$ cat config.mk
export PLATFORM = ihp-sg13g2
export DESIGN_NAME = fifo_wr_arb
export DESIGN_NICKNAME = d
export VERILOG_FILES = /design/src/rtl/fifo_wr_arb.sv
export SDC_FILE = /design/constraint.sdc
export NUM_CORES = 1
export LEC_CHECK = 0
export BUFFER_PORTS_ARGS = -buffer_cell sg13g2_buf_1
export CAP_MARGIN = 20
export CELL_PAD_IN_SITES_DETAIL_PLACEMENT = 0
export CELL_PAD_IN_SITES_GLOBAL_PLACEMENT = 1
export CORE_MARGIN = 17
export CORE_UTILIZATION = 41
export CTS_BUF_LIST = sg13g2_buf_16
export DETAILED_ROUTE_END_ITERATION = 10
export GPL_TIMING_DRIVEN = 0
export MAX_ROUTING_LAYER = Metal4
export PLACE_DENSITY = 0.9
export RECOVER_POWER = 100
export SYNTH_ARGS = -nofsm -noshare
export SYNTH_HDL_FRONTEND = slang
export SYNTH_SLANG_ARGS = --single-unit
$ cat constraint.sdc
create_clock -name wclk -period 2.95 [get_ports wclk]
set_clock_uncertainty 0.05 [all_clocks]
set_input_delay 0.295 -clock wclk [delete_from_list [all_inputs] [get_ports wclk]]
set_output_delay 0.295 -clock wclk [all_outputs]
set_load 0.02 [all_outputs]
$ cat src/rtl/fifo_wr_arb.sv
// Write-side arbiter for the async FIFO: round-robin with a per-source burst limit
// feeding a single registered write port (wen/wdata/wid), backpressured by full.
module fifo_wr_arb #(
  parameter int unsigned D_SIZE    = 8,
  parameter int unsigned N_SRC     = 4,
  parameter int unsigned BURST_MAX = 4
) (
  input  logic                      wclk,
  input  logic                      rstn,
  input  logic [N_SRC-1:0]          req,
  input  logic [N_SRC*D_SIZE-1:0]   src_data,
  output logic [N_SRC-1:0]          ack,
  input  logic                      full,
  output logic                      wen,
  output logic [D_SIZE-1:0]         wdata,
  output logic [$clog2(N_SRC)-1:0]  wid
);

  localparam int unsigned IW = $clog2(N_SRC);
  localparam int unsigned CW = $clog2(BURST_MAX + 1);

  logic [D_SIZE-1:0] lane [N_SRC];
  logic [IW-1:0]     ptr, ptr_nxt;
  logic [CW-1:0]     cnt, cnt_nxt, ncnt;
  logic [IW-1:0]     sel, idx;
  logic              found, free, load;
  logic              wen_nxt;
  logic [D_SIZE-1:0] wdata_nxt;
  logic [IW-1:0]     wid_nxt;

  for (genvar g = 0; g < N_SRC; g++) begin : g_lane
    assign lane[g] = src_data[g*D_SIZE +: D_SIZE];
  end

  // First requesting source at or after ptr, wrapping modulo N_SRC
  always_comb begin : select
    sel   = '0;
    idx   = '0;
    found = 1'b0;
    for (int unsigned k = 0; k < N_SRC; k++) begin
      idx = IW'((32'(ptr) + k) % N_SRC);
      if (!found && req[idx]) begin
        found = 1'b1;
        sel   = idx;
      end
    end
  end

  // The output register is free when empty or when its word leaves this cycle
  assign free = ~wen | ~full;
  assign load = free & found;

  always_comb begin : next_state
    ack       = '0;
    wen_nxt   = wen;
    wdata_nxt = wdata;
    wid_nxt   = wid;
    ptr_nxt   = ptr;
    cnt_nxt   = cnt;
    ncnt      = (sel == ptr) ? CW'(cnt + 1'b1) : CW'(1);
    if (load) begin
      ack       = N_SRC'(1) << sel;
      wen_nxt   = 1'b1;
      wdata_nxt = lane[sel];
      wid_nxt   = sel;
      if (ncnt == CW'(BURST_MAX)) begin
        ptr_nxt = IW'((32'(sel) + 1) % N_SRC);
        cnt_nxt = '0;
      end else begin
        ptr_nxt = sel;
        cnt_nxt = ncnt;
      end
    end else if (free) begin
      wen_nxt = 1'b0;
    end
    if (!rstn) ack = '0;
  end

  always_ff @(posedge wclk or negedge rstn) begin : regs
    if (!rstn) begin
      wen   <= 1'b0;
      wdata <= '0;
      wid   <= '0;
      ptr   <= '0;
      cnt   <= '0;
    end else begin
      wen   <= wen_nxt;
      wdata <= wdata_nxt;
      wid   <= wid_nxt;
      ptr   <= ptr_nxt;
      cnt   <= cnt_nxt;
    end
  end

endmodule

# ---- Word level (Yosys, flattened, before mapping)
# Index checks and enable logic that the tools add are counted.
dict set report word_totals {
  output_inout_bits 15
  regBits 16
  inputBits 39
  elab_cells 56
}
dict set report op_classes {
  n_reduce_logical 7
  n_eq_ne 2
  n_bitwise 5
  shift 1
  addsub 5
  n_lt_le_gt_ge 5
  muxes 26
}
# cell count
set op_table {}
lappend op_table {{8-bit binary-select mux with 2-bit select} 1}
lappend op_table {{8-bit 2-to-1 mux} 2}
lappend op_table {{2-bit by 3-bit less-than comparator with 1-bit output (second input constant)} 4}
lappend op_table {{1-bit 2-to-1 mux} 10}
lappend op_table {{2-bit 2-to-1 mux} 5}
lappend op_table {{1-bit binary-select mux with 2-bit select} 4}
lappend op_table {{4-bit 2-to-1 mux} 2}
lappend op_table {{3-bit 2-to-1 mux} 2}
lappend op_table {{2-bit by 1-bit adder with 2-bit output (second input constant)} 2}
lappend op_table {{2-bit adder (second input constant)} 2}
lappend op_table {{1-bit by 2-bit left shift with 4-bit output (first input constant)} 1}
lappend op_table {{3-bit by 1-bit adder with 3-bit output (second input constant)} 1}
lappend op_table {{3-bit equality test (second input constant)} 1}
lappend op_table {{3-bit greater-or-equal comparator (second input constant)} 1}
lappend op_table {{1-bit logical AND} 3}
lappend op_table {{1-bit zero test} 3}
lappend op_table {{2-bit NOT with 3-bit output} 1}
lappend op_table {{2-bit equality test} 1}
lappend op_table {{1-bit NOT} 2}
lappend op_table {{2-bit nonzero test} 1}
lappend op_table {{1-bit AND} 1}
lappend op_table {{1-bit OR} 1}

# ---- Longest topological paths before layout
# Gate-level depths: netlist of the first run.
dict set report logic_depth {
  word_depth 16
  depth_mapped 8
  ltp_nobuf 5
}

# ---- Least setup slack after synthesis of the first run
# OpenSTA, ideal clock, no wires.
dict set report synth_timing {
  kind {input-to-output}
  startpoint {input req[0]}
  endpoint {output ack[3]}
  slack_ps 1611
  stages 6
  arrival_time_ps 994
  path_buffers 2
  cell_sequence {nand2b_1 a21o_1 buf_2 buf_2 nand2b_1 nor3_1}
}
dict set report synth_between {
  elab_chain_cells 15
}
# item line
set synth_lines {}
lappend synth_lines {{start, declared} 10} ;# input logic [N_SRC-1:0] req,
lappend synth_lines {{1-bit binary-select mux with 2-bit select} 42} ;# if (!found && req[idx]) begin
lappend synth_lines {{1-bit 2-to-1 mux (not written as such)} 42}
lappend synth_lines {{1-bit 2-to-1 mux} 42}
lappend synth_lines {{1-bit zero test} 42}
lappend synth_lines {{1-bit logical AND} 42}
lappend synth_lines {{1-bit 2-to-1 mux} 42}
lappend synth_lines {{1-bit zero test} 42}
lappend synth_lines {{1-bit logical AND} 42}
lappend synth_lines {{1-bit 2-to-1 mux} 42}
lappend synth_lines {{1-bit zero test} 42}
lappend synth_lines {{1-bit logical AND} 42}
lappend synth_lines {{2-bit 2-to-1 mux / 1-bit 2-to-1 mux (equally long branches)} 42}
lappend synth_lines {{1-bit by 2-bit left shift with 4-bit output / 1-bit AND (equally long branches)} {62, 51}}
lappend synth_lines {{4-bit 2-to-1 mux *} 61} ;# if (load) begin
lappend synth_lines {{4-bit 2-to-1 mux *} 76} ;# if (!rstn) ack = '0;
lappend synth_lines {{end, declared} 12} ;# output logic [N_SRC-1:0] ack,
# Every way passes the cells marked *; elsewhere a longest branch is shown, timed or not. The select of a mux whose other input is x is not followed.

# ---- Final worst setup path of the first run
dict set report layout_timing {
  startpoint {input req[1]}
  endpoint {register wdata[3]}
}
dict set report layout_between {
  elab_chain_cells 16
}
# item line
set layout_lines {}
lappend layout_lines {{1-bit binary-select mux with 2-bit select} 42}
lappend layout_lines {{1-bit 2-to-1 mux (not written as such)} 42}
lappend layout_lines {{1-bit 2-to-1 mux} 42}
lappend layout_lines {{1-bit zero test} 42}
lappend layout_lines {{1-bit logical AND} 42}
lappend layout_lines {{1-bit 2-to-1 mux} 42}
lappend layout_lines {{1-bit zero test} 42}
lappend layout_lines {{1-bit logical AND} 42}
lappend layout_lines {{1-bit 2-to-1 mux} 42}
lappend layout_lines {{1-bit zero test} 42}
lappend layout_lines {{1-bit logical AND} 42}
lappend layout_lines {{2-bit 2-to-1 mux} 42}
lappend layout_lines {{2-bit NOT with 3-bit output (not written as such)} 64} ;# wdata_nxt = lane[sel];
lappend layout_lines {{8-bit binary-select mux with 2-bit select} 64}
lappend layout_lines {{8-bit 2-to-1 mux (not written as such) (2 in a row)} 64}
lappend layout_lines {{end signal, assigned} 88} ;# wdata <= wdata_nxt;
lappend layout_lines {{end, declared} 15} ;# output logic [D_SIZE-1:0] wdata,
# Parallel ways exist; a longest one is shown, timed or not. The select of a mux whose other input is x is not followed.
# A chain may end at the register's enable or synchronous reset.

==> metrics.txt, run 1 <==
outcome completed; Tapcells 0; Leakage 164 nW; # rows 19; cell count after synthesis 150; sequential share of power 37.6%; Worst Setup End Kind flip-flop; critical path startpoint category primary input; grt ovf 0; Tot Pwr 0.00115 W; crit path DAT 1.92 ns; post-place setup slack 1.20 ns; Worst-Margin Slew 0.316 ns; crit share post-route 66.4%; Clock Latency Late Sink 0.13 ns; FF-to-FF setup slack 1.38 ns; Worst VDD drop 1.13 mV; PortBufs 53; WL per Instance 26.5 um; P_sw 0.000328 W; Max Root-Sink Buffers 2; Setup Buffers After CTS 0; Starting Density 42.8%; TNS Setup 0 ns; Final GP Congestion 0.676; non-filler instance count after layout 220; combinational group share of total power 34.6%; dpl cells 215; max_slew headroom 87.4%; DR iter-0 viols 58; Post-DRT Antenna Nets 0; Netlist cell types 26; fmax 511 MHz; Tot GR Track Use 9.88%; flip-flop and latch count after synthesis 16; Final setup viols 0; max-fanout violation count 0; chip width 108 um; die area 11700 um^2; # nets final 261; Final Max Tran Viols 0; Min Hold Slack 0.236 ns; Seq/Total Area, Yosys 34.7%; share of layout cells above drive strength 1 6.82%; H-tree depth 2; initial antenna violation count 0; clock network power share 27.8%; CTS-repair resized insts 0; Root Buffer buf_16; # diodes 0; Final HPWL DP 4790 um; syn avg cell area 15.0 um^2; largest net degree at the start of global routing 9; vias in the first global route 1383; synthesized net count 189; maximum capacitance violations 0; DIE HEIGHT 108 um; Req. time, crit path 2.91 ns; sw frac 28.5%; area grow syn2layout 29.7%; first-pass GRT wire length 9420 um; CTS tree built; routed vias/inst 5.97; vias 1313; Top-Level Pins 54; worst hold-check path type flip-flop to flip-flop; Hold Fails Final Rpt 0; DRC 0; P per Cell Area 393 nW/um^2; core area 5270 um^2; CTS hold repair buffers 0; Clk pin slew, worst setup/hold paths 0.02 ns; Setup CP Type primary input to flip-flop; total internal power 0.000823 W; DR pass1 iterations 4; clk sinks 16; Routed WL 5830 um; worst-path fanout max 8; CTS buffer count 5; RSZ-0062 raised after global routing no; Mapped Area 2260 um^2; final period demand of the worst path 1.96 ns; Ys Warns 1; final setup margin 0.992 ns
-- power by group through the flow --
stage | registers [W] | logic (W) | clock network (W)
3_3_place_gp | 0.000432 | 0.000372 | 0
2_1_floorplan | 0.000459 | 0.000249 | 0
5_1_grt | 0.000440 | 0.000438 | 0.000331
4_1_cts | 0.000433 | 0.000402 | 0.000324
3_5_place_dp | 0.000434 | 0.000399 | 0
6_report | 0.000432 | 0.000398 | 0.000320
-- metrics by stage --
| step | area [um^2] | utilization [%] |
|---|---|---|
| floorplan | 2260 | - |
| global placement | 2640 | 50.1 |
| detailed placement | 2730 | 51.7 |
| CTS | 2960 | 56.0 |
| global route | 2930 | 55.5 |
| finish | 2930 | 55.5 |
-- cell families (layout without fill, tap and decap cells) --
logic type / count (synthesis) / count (layout) / share of synthesized area [%]
buffers and inverters: 17 / 87 / 10.3
AND/OR/NAND/NOR: 67 / 67 / 30.8
multiplexers: 2 / 2 / 1.61
flip-flops: 16 / 16 / 34.7
AO/OA/AOI/OAI: 47 / 47 / 21.9
XOR/XNOR: 1 / 1 / 0.643
-- critical path, stage by stage --
cell and delay [ns]:
buf_1 0.10, nor4_1 0.32, a21o_1 0.14, buf_1 0.16, dlygate4sd3_1 0.44, buf_1 0.17, a221oi_1 0.11, or3_1 0.17
-- cell type report --
| type | instances | area, um^2 |
|---|---|---|
| fillers | 307 | 2350 |
| repair buffers | 65 | 472 |
| multi-input cells | 117 | 1240 |
| clock buffers | 5 | 227 |
| plain buffers | 14 | 189 |
| inverters | 3 | 16.3 |
| flip-flops and latches | 16 | 784 |
-- worst paths after layout --
| kind | end | start | depth (start not counted) |
|---|---|---|---|
| worst max-delay path | wdata[3]$_DFFE_PN0P_ | req[1] | 8 |
| worst min-delay path | cnt[2]$_DFFE_PN0P_ | cnt[2]$_DFFE_PN0P_ | 1 |
| worst max register to register | wdata[6]$_DFFE_PN0P_ | ptr[0]$_DFFE_PN0P_ | 8 |
| worst min register to register | cnt[2]$_DFFE_PN0P_ | cnt[2]$_DFFE_PN0P_ | 1 |
| max in group asynchronous | cnt[2]$_DFFE_PN0P_ | rstn | 3 |
| min in group asynchronous | wdata[6]$_DFFE_PN0P_ | rstn | 1 |
-- per-layer routing --
metal | vias to the layer above | wire (um) | global-route usage (%)
Metal1 | 705 | - | -
Metal2 | 585 | 3320 | 19.8
Metal3 | 23 | 2410 | 9.89
Metal4 | 0 | 99 | 0
Metal5 | - | 0 | -
-- cell usage after synthesis, drive strengths merged --
| cell type | instances | area share, % |
|---|---|---|
| o21ai | 23 | 9.2 |
| nand3b | 17 | 9.6 |
| dfrbpq | 16 | 35 |
| buf | 14 | 9.6 |
| a21oi | 11 | 4.7 |
| a221oi | 9 | 5.8 |
| and2 | 9 | 3.6 |
| nand2 | 8 | 2.7 |
| or3 | 8 | 4.5 |
| nor2 | 5 | 1.6 |
| nor3 | 5 | 2.0 |
| a21o | 4 | 2.3 |
| nand2b | 4 | 1.6 |
| inv | 3 | 0.72 |
| mux2 | 2 | 1.6 |
| nand3 | 2 | 0.80 |
| nor2b | 2 | 0.80 |
| nor4 | 2 | 0.96 |
| or2 | 2 | 0.80 |
| or4 | 2 | 1.3 |
| nand4 | 1 | 0.48 |
| xnor2 | 1 | 0.64 |
-- cells in the final DEF (no fill, tap or decap), drive strengths merged, types with 2 or more instances in the layout --
master,instances
nand3,2
and2,9
a221oi,9
or2,2
nor2,5
inv,3
nor4,2
a21oi,11
mux2,2
nand2b,4
dfrbpq,16
nand2,8
a21o,4
or4,2
or3,8
nand3b,17
nor3,5
buf,83
nor2b,2
o21ai,23
-- flip-flops by register name, indices dropped and copies added (netlist names) --
signal,flops
cnt,3
wid,2
wen,1
wdata,8
ptr,2
Note: power is estimated with default switching activity, not from simulation.
==> run 2, diff against run 1 <==
--- a/config.mk
+++ b/config.mk
@@ -10,12 +10,12 @@
 export CELL_PAD_IN_SITES_DETAIL_PLACEMENT = 0
 export CELL_PAD_IN_SITES_GLOBAL_PLACEMENT = 1
 export CORE_MARGIN = 17
-export CORE_UTILIZATION = 41
+export CORE_UTILIZATION = 34
 export CTS_BUF_LIST = sg13g2_buf_16
 export DETAILED_ROUTE_END_ITERATION = 10
 export GPL_TIMING_DRIVEN = 0
 export MAX_ROUTING_LAYER = Metal4
-export PLACE_DENSITY = 0.9
+export PLACE_DENSITY = 0.8
 export RECOVER_POWER = 100
 export SYNTH_ARGS = -nofsm -noshare
 export SYNTH_HDL_FRONTEND = slang
==> constraint.sdc (replaced) <==
create_clock -name wclk -period 1.7 [get_ports wclk]
set_clock_uncertainty 0.05 [all_clocks]
set_input_delay 0.17 -clock wclk [delete_from_list [all_inputs] [get_ports wclk]]
set_output_delay 0.17 -clock wclk [all_outputs]
set_load 0.02 [all_outputs]
==> metrics.txt, run 2 (synthesis gave the netlist of run 1 again) <==
Final HPWL DP 4640 um (was 4790 um); Top-Level Pins 54 (unchanged); final period demand of the worst path 1.58 ns; WL Metal3 2480 um (was 2410 um); Largest Register wdata (unchanged); sequential share of power 37.7% (was 37.6%); # nets final 261 (unchanged); worst hold-check path type primary input to flip-flop (was flip-flop to flip-flop); Max Root-Sink Buffers 2 (unchanged); register area 784 um^2 (unchanged); area grow syn2layout 30.0% (was 29.7%); fmax 635 MHz; Final GP Congestion 0.620 (was 0.676); Tot Pwr 0.00198 W (was 0.00115 W); Metal2 wire length 2980 um (was 3320 um); grt ovf 0 (unchanged); final setup margin 0.125 ns (was 0.992 ns); outcome completed (unchanged); Final Max Tran Viols 0 (unchanged); fillers 421 (was 307); max-fanout violation count 0 (unchanged); reg-to-reg endpoint wdata[6]$_DFFE_PN0P_ (unchanged); TNS Setup 0 ns (unchanged); # rows 21 (was 19); Hold Fails Final Rpt 0 (unchanged); largest net degree at the start of global routing 9 (unchanged); RSZ-0062 raised after global routing no (unchanged); initial antenna violation count 0 (unchanged); H-tree depth 2 (unchanged); sw frac 28.2% (was 28.5%); Routed Metal4 length 100 um (was 99 um); die area 13300 um^2 (was 11700 um^2); commonest non-fill, non-tap cell in the layout buf_1 (unchanged); first-pass GRT wire length 8850 um (was 9420 um); Routed WL 5560 um (was 5830 um); Worst-Margin Slew 0.313 ns (was 0.316 ns); crit path DAT 1.36 ns (was 1.92 ns); maximum capacitance violations 0 (unchanged); DR iter-0 viols 72 (was 58); PortBufs 53 (unchanged); combinational group share of total power 34.2% (was 34.6%); non-filler instance count after layout 220 (unchanged); Worst VDD drop 3.37 mV (was 1.13 mV); Req. time, crit path 1.48 ns (was 2.91 ns); min-delay src full (was cnt[2]$_DFFE_PN0P_); DRC 0 (unchanged); CTS hold repair buffers 0 (unchanged); clk sinks 16 (unchanged); FF-to-FF setup slack 0.18 ns (was 1.38 ns); DR pass1 iterations 4 (unchanged); P_sw 0.000559 W (was 0.000328 W); Clock Latency Late Sink 0.13 ns (about the same); chip width 115 um (was 108 um); Clk pin slew, worst setup/hold paths 0.02 ns (about the same); max_slew headroom 87.5% (was 87.4%); Worst Setup End Kind output pin (was flip-flop); Tapcells 0 (unchanged); top flop regs wdata x8, cnt x3 (unchanged); Tot GR Track Use 8.13% (was 9.88%); CTS buffer count 5 (unchanged); Starting Density 35.1% (was 42.8%); worst-path fanout max 8 (unchanged); critical path startpoint category flip-flop (was primary input); placed cell area 2730 um^2 (unchanged); CTS-repair resized insts 0 (unchanged); crit share post-route 92.7%; routed vias/inst 6.11 (was 5.97); multi-input logic area 1240 um^2 (unchanged); launching point of the worst reg2reg path ptr[0]$_DFFE_PN0P_ (unchanged); most frequent cells in the layout buf_1 (66), o21ai_1 (23), nand3b_1 (17), dfrbpq_1 (16), a21oi_1 (10) (was buf_1 (70), o21ai_1 (23), nand3b_1 (17), dfrbpq_1 (16), a21oi_1 (10)); Post-DRT Antenna Nets 0 (unchanged); WL per Instance 25.3 um (was 26.5 um); core area 6440 um^2 (was 5270 um^2); post-place setup slack 0.108 ns (was 1.20 ns); Leakage 232 nW (was 164 nW); share of layout cells above drive strength 1 8.64% (was 6.82%); Setup Buffers After CTS 0 (unchanged); vias 1345 (was 1313); Worst Setup SP ptr[1]$_DFFE_PN0P_ (was req[1]); R2R depth 8 (unchanged); Setup CP Type flip-flop to output pin (was primary input to flip-flop); DIE HEIGHT 115 um (was 108 um); dpl cells 215 (unchanged); # diodes 0 (unchanged); Root Buffer buf_16 (unchanged); CTS tree built (unchanged); crit path to ack[3] (was wdata[3]$_DFFE_PN0P_); max reg flops 8 (unchanged); clock network power share 28.1% (was 27.8%); P per Cell Area 676 nW/um^2 (was 393 nW/um^2); Final setup viols 0 (unchanged); design area 2930 um^2 (about the same); vias in the first global route 1372 (was 1383); total internal power 0.00142 W (was 0.000823 W)
-- run 2: cell types whose count changed in the layout (fill, tap and decap cells not counted), sizes merged --
cell,before,now
dlygate4sd3,1,0
dlygate4sd1,0,1
-- run 2: area by class of cell --
| class | count | area share [%] |
|---|---|---|
| Buffer | 14 | 6.56 |
| Clock buffer | 5 | 7.73 |
| Inverter | 3 | 0.557 |
| Multi-Input combinational cell | 117 | 42.3 |
| Sequential cell | 16 | 26.7 |
| Timing Repair Buffer | 65 | 16.1 |
-- run 2: routing by layer --
metal | vias to the layer above | global-route usage [%] | share of wire, %
Metal4 | 0 | 0 | 1.8
Metal2 | 619 | 15.5 | 54
Metal1 | 706 | - | -
Metal3 | 20 | 8.73 | 45
Metal5 | - | - | 0
-- run 2: worst min-delay path by stage --
stage,end,slack [ns],cells past startpoint
final,wen$_DFFE_PN0P_,0.18,3
after global routing,wen$_DFFE_PN0P_,0.18,3
after CTS,wen$_DFFE_PN0P_,0.17,3
after detailed placement,cnt[2]$_DFFE_PN0P_,0.22,1
after global placement,cnt[2]$_DFFE_PN0P_,0.22,1
after floorplan,cnt[2]$_DFFE_PN0P_,0.20,1
-- run 2: power by group through the flow --
stage          clock network (W)  registers [W]  logic, W
6_report                0.000557       0.000747  0.000679
5_1_grt                 0.000578       0.000759  0.000744
4_1_cts                 0.000563       0.000751  0.000690
3_5_place_dp                   0       0.000750  0.000691
3_3_place_gp                   0       0.000749  0.000662
2_1_floorplan                  0       0.000797  0.000433
-- run 2: through the flow --
stage	hold WS [ns]	util (%)
after floorplan	0.205	-
after global placement	0.215	41.0
after detailed placement	0.220	42.4
after CTS	0.170	45.9
after global routing	0.179	45.6
final	0.177	45.6
-- run 2: worst max-delay path: stages (launching register included) --
cell and delay (ns):
dfrbpq_1 0.17, buf_4 0.11, nand2_2 0.05, a221oi_1 0.13, buf_2 0.18, buf_8 0.10, buf_1 0.16, nand2b_1 0.14
nor3_1 0.06, buf_1 0.12
==> run 3, diff against run 2 <==
--- a/config.mk
+++ b/config.mk
@@ -10,12 +10,12 @@
 export CELL_PAD_IN_SITES_DETAIL_PLACEMENT = 0
 export CELL_PAD_IN_SITES_GLOBAL_PLACEMENT = 1
 export CORE_MARGIN = 17
-export CORE_UTILIZATION = 34
+export CORE_UTILIZATION = 30
 export CTS_BUF_LIST = sg13g2_buf_16
 export DETAILED_ROUTE_END_ITERATION = 10
 export GPL_TIMING_DRIVEN = 0
 export MAX_ROUTING_LAYER = Metal4
-export PLACE_DENSITY = 0.8
+export PLACE_DENSITY = 0.73
 export RECOVER_POWER = 100
 export SYNTH_ARGS = -nofsm -noshare
 export SYNTH_HDL_FRONTEND = slang
==> constraint.sdc (replaced) <==
create_clock -name wclk -period 1.3 [get_ports wclk]
set_clock_uncertainty 0.05 [all_clocks]
set_input_delay 0.13 -clock wclk [delete_from_list [all_inputs] [get_ports wclk]]
set_output_delay 0.13 -clock wclk [all_outputs]
set_load 0.02 [all_outputs]
==> metrics.txt, run 3 (synthesis gave the netlist of run 1 again) <==
outcome completed (unchanged); fillers 442 (was 421); dpl cells 215 (unchanged); # rows 22 (was 21); die area 14600 um^2 (was 13300 um^2); Final HPWL DP 4720 um (was 4640 um); Min Hold Slack 0.159 ns (was 0.177 ns); non-filler instance count after layout 230 (was 220); crit share post-route 99.3%; Clk pin slew, worst setup/hold paths 0.02 ns (about the same); Worst Setup End Kind flip-flop (was output pin); crit path DAT 1.26 ns (was 1.36 ns); Buf/Inv on CP 4 (was 5); Hold Fails Final Rpt 0 (unchanged); core area 7190 um^2 (was 6440 um^2); DR iter-0 viols 71 (was 72); DIE HEIGHT 121 um (was 115 um); placed cell area 2730 um^2 (unchanged); CP Cell Sequence nand2_2 -> a221oi_1 -> buf_4 -> buf_8 -> buf_16 -> buf_1 -> nand3b_1 -> a21oi_1 -> or3_1 (was buf_4 -> nand2_2 -> a221oi_1 -> buf_2 -> buf_8 -> buf_1 -> nand2b_1 -> nor3_1 -> buf_1); grt ovf 0 (unchanged); Leakage 267 nW (was 232 nW); first-pass GRT wire length 9120 um (was 8850 um); critical path startpoint category flip-flop (unchanged); Final Max Tran Viols 0 (unchanged); Final Util 46.7% (was 45.6%); top flop regs wdata x8, cnt x3 (unchanged); Routed WL 6280 um (was 5560 um); share of layout cells above drive strength 1 22.2% (was 8.64%); Crit-path slowest cell dfrbpq_2 (was buf_2); CTS tree built (unchanged); final setup margin 0.00963 ns (was 0.125 ns); Max Root-Sink Buffers 2 (unchanged); Tapcells 0 (unchanged); chip width 121 um (was 115 um); worst-path fanout max 5 (was 8); final period demand of the worst path 1.29 ns; design area 3360 um^2 (was 2930 um^2); PortBufs 53 (unchanged); Worst VDD drop 6.23 mV (was 3.37 mV); maximum capacitance violations 0 (unchanged); vias 1384 (was 1345); RSZ-0062 raised after global routing yes (was no); DRC 0 (unchanged); Tot GR Track Use 7.86% (was 8.13%); H-tree depth 2 (unchanged); max_slew headroom 91.8% (was 87.5%); Req. time, crit path 1.26 ns (was 1.48 ns); CP delay by family, top buffers and inverters (unchanged); Largest Register wdata (unchanged); DR pass1 iterations 4 (unchanged); max reg flops 8 (unchanged); largest net degree at the start of global routing 9 (unchanged); # nets final 271 (was 261); # diodes 0 (unchanged); commonest non-fill, non-tap cell in the layout buf_1 (unchanged); CTS hold repair buffers 0 (unchanged); fmax 775 MHz; CTS buffer count 5 (unchanged); Final setup viols 0 (unchanged); Starting Density 31.4% (was 35.1%); Worst-Margin Slew 0.206 ns (was 0.313 ns); vias in the first global route 1442 (was 1372); Setup CP Type flip-flop to flip-flop (was flip-flop to output pin); max-fanout violation count 0 (unchanged); WL per Instance 27.3 um (was 25.3 um); Post-DRT Antenna Nets 0 (unchanged); clk sinks 16 (unchanged); worst hold-check path type primary input to async pin (was primary input to flip-flop); Root Buffer buf_16 (unchanged); post-place setup slack -0.243 ns (was 0.108 ns); multi-input logic area 1300 um^2 (was 1240 um^2); Top-Level Pins 54 (unchanged); Clock Latency Late Sink 0.13 ns (about the same); Largest stage delay, worst path 0.20 ns (was 0.18 ns); register area 787 um^2 (was 784 um^2); most frequent cells in the layout buf_1 (58), o21ai_1 (23), nand3b_1 (17), buf_2 (15), dfrbpq_1 (14) (was buf_1 (66), o21ai_1 (23), nand3b_1 (17), dfrbpq_1 (16), a21oi_1 (10)); P per Cell Area 869 nW/um^2 (was 676 nW/um^2); area grow syn2layout 48.7% (was 30.0%); Final GP Congestion 0.637 (was 0.620); initial antenna violation count 0 (unchanged); routed vias/inst 6.02 (was 6.11)
-- run 3: changes by cell type in the layout (fill, tap and decap cells not counted), moves of 2 or more --
| cell | change |
|---|---|
| nor3_2 | +3 |
| buf_2 | +8 |
| buf_1 | -8 |
| dfrbpq_1 | -2 |
| buf_16 | +5 |
| nand2b_1 | -2 |
| nand2b_2 | +2 |
| dfrbpq_2 | +2 |
| nor3_1 | -3 |
| buf_8 | +5 |
-- run 3: power by group --
part,total [W],internal [W],switching (W)
combinational,0.00119,0.000622,0.000563
clock,0.000737,0.000558,0.000178
sequential,0.000997,0.000917,0.0000794
total,0.00292,0.00210,0.000821
-- run 3: repair_timing --
action	4_1_cts	5_1_grt
resized for setup	29	23
setup buffers	7	6
setup endpoints to repair	17	13
pin swaps	10	17
-- run 3: path summary, 6_finish.rpt --
check                                         from                    to  depth (start not counted)  slack, ns
worst max-delay path            ptr[1]$_DFFE_PN0P_  wdata[3]$_DFFE_PN0P_                          9       0.01
worst min-delay path                          rstn  wdata[5]$_DFFE_PN0P_                          1       0.16
worst max register to register  ptr[1]$_DFFE_PN0P_  wdata[3]$_DFFE_PN0P_                          9       0.01
worst min register to register  cnt[2]$_DFFE_PN0P_    cnt[2]$_DFFE_PN0P_                          1       0.23
max in group asynchronous                     rstn  wdata[7]$_DFFE_PN0P_                          3       0.66
min in group wclk                             full       wen$_DFFE_PN0P_                          3       0.17
-- run 3: metrics by stage --
stage	power (W)	TNS, ns
after detailed placement	0.00189	-2.93
after floorplan	0.00161	0
after CTS	0.00281	-0.000944
after global placement	0.00185	-0.844
after global routing	0.00306	-0.544
final	0.00292	0
-- run 3: final cells by class --
type	count	area share [%]
clock buffers	5	6.76
plain buffers	11	6.32
flip-flops and latches	16	23.5
inverters	3	0.541
multi-input cells	117	38.7
repair buffers	78	24.2
-- run 3: layer usage --
metal | global-route usage [%] | part of all wire (%) | wire length (um)
Metal2 | 13.7 | 54 | 3420
Metal3 | 9.44 | 45 | 2810
Metal4 | 0 | 0.78 | 49
Metal5 | - | 0 | 0
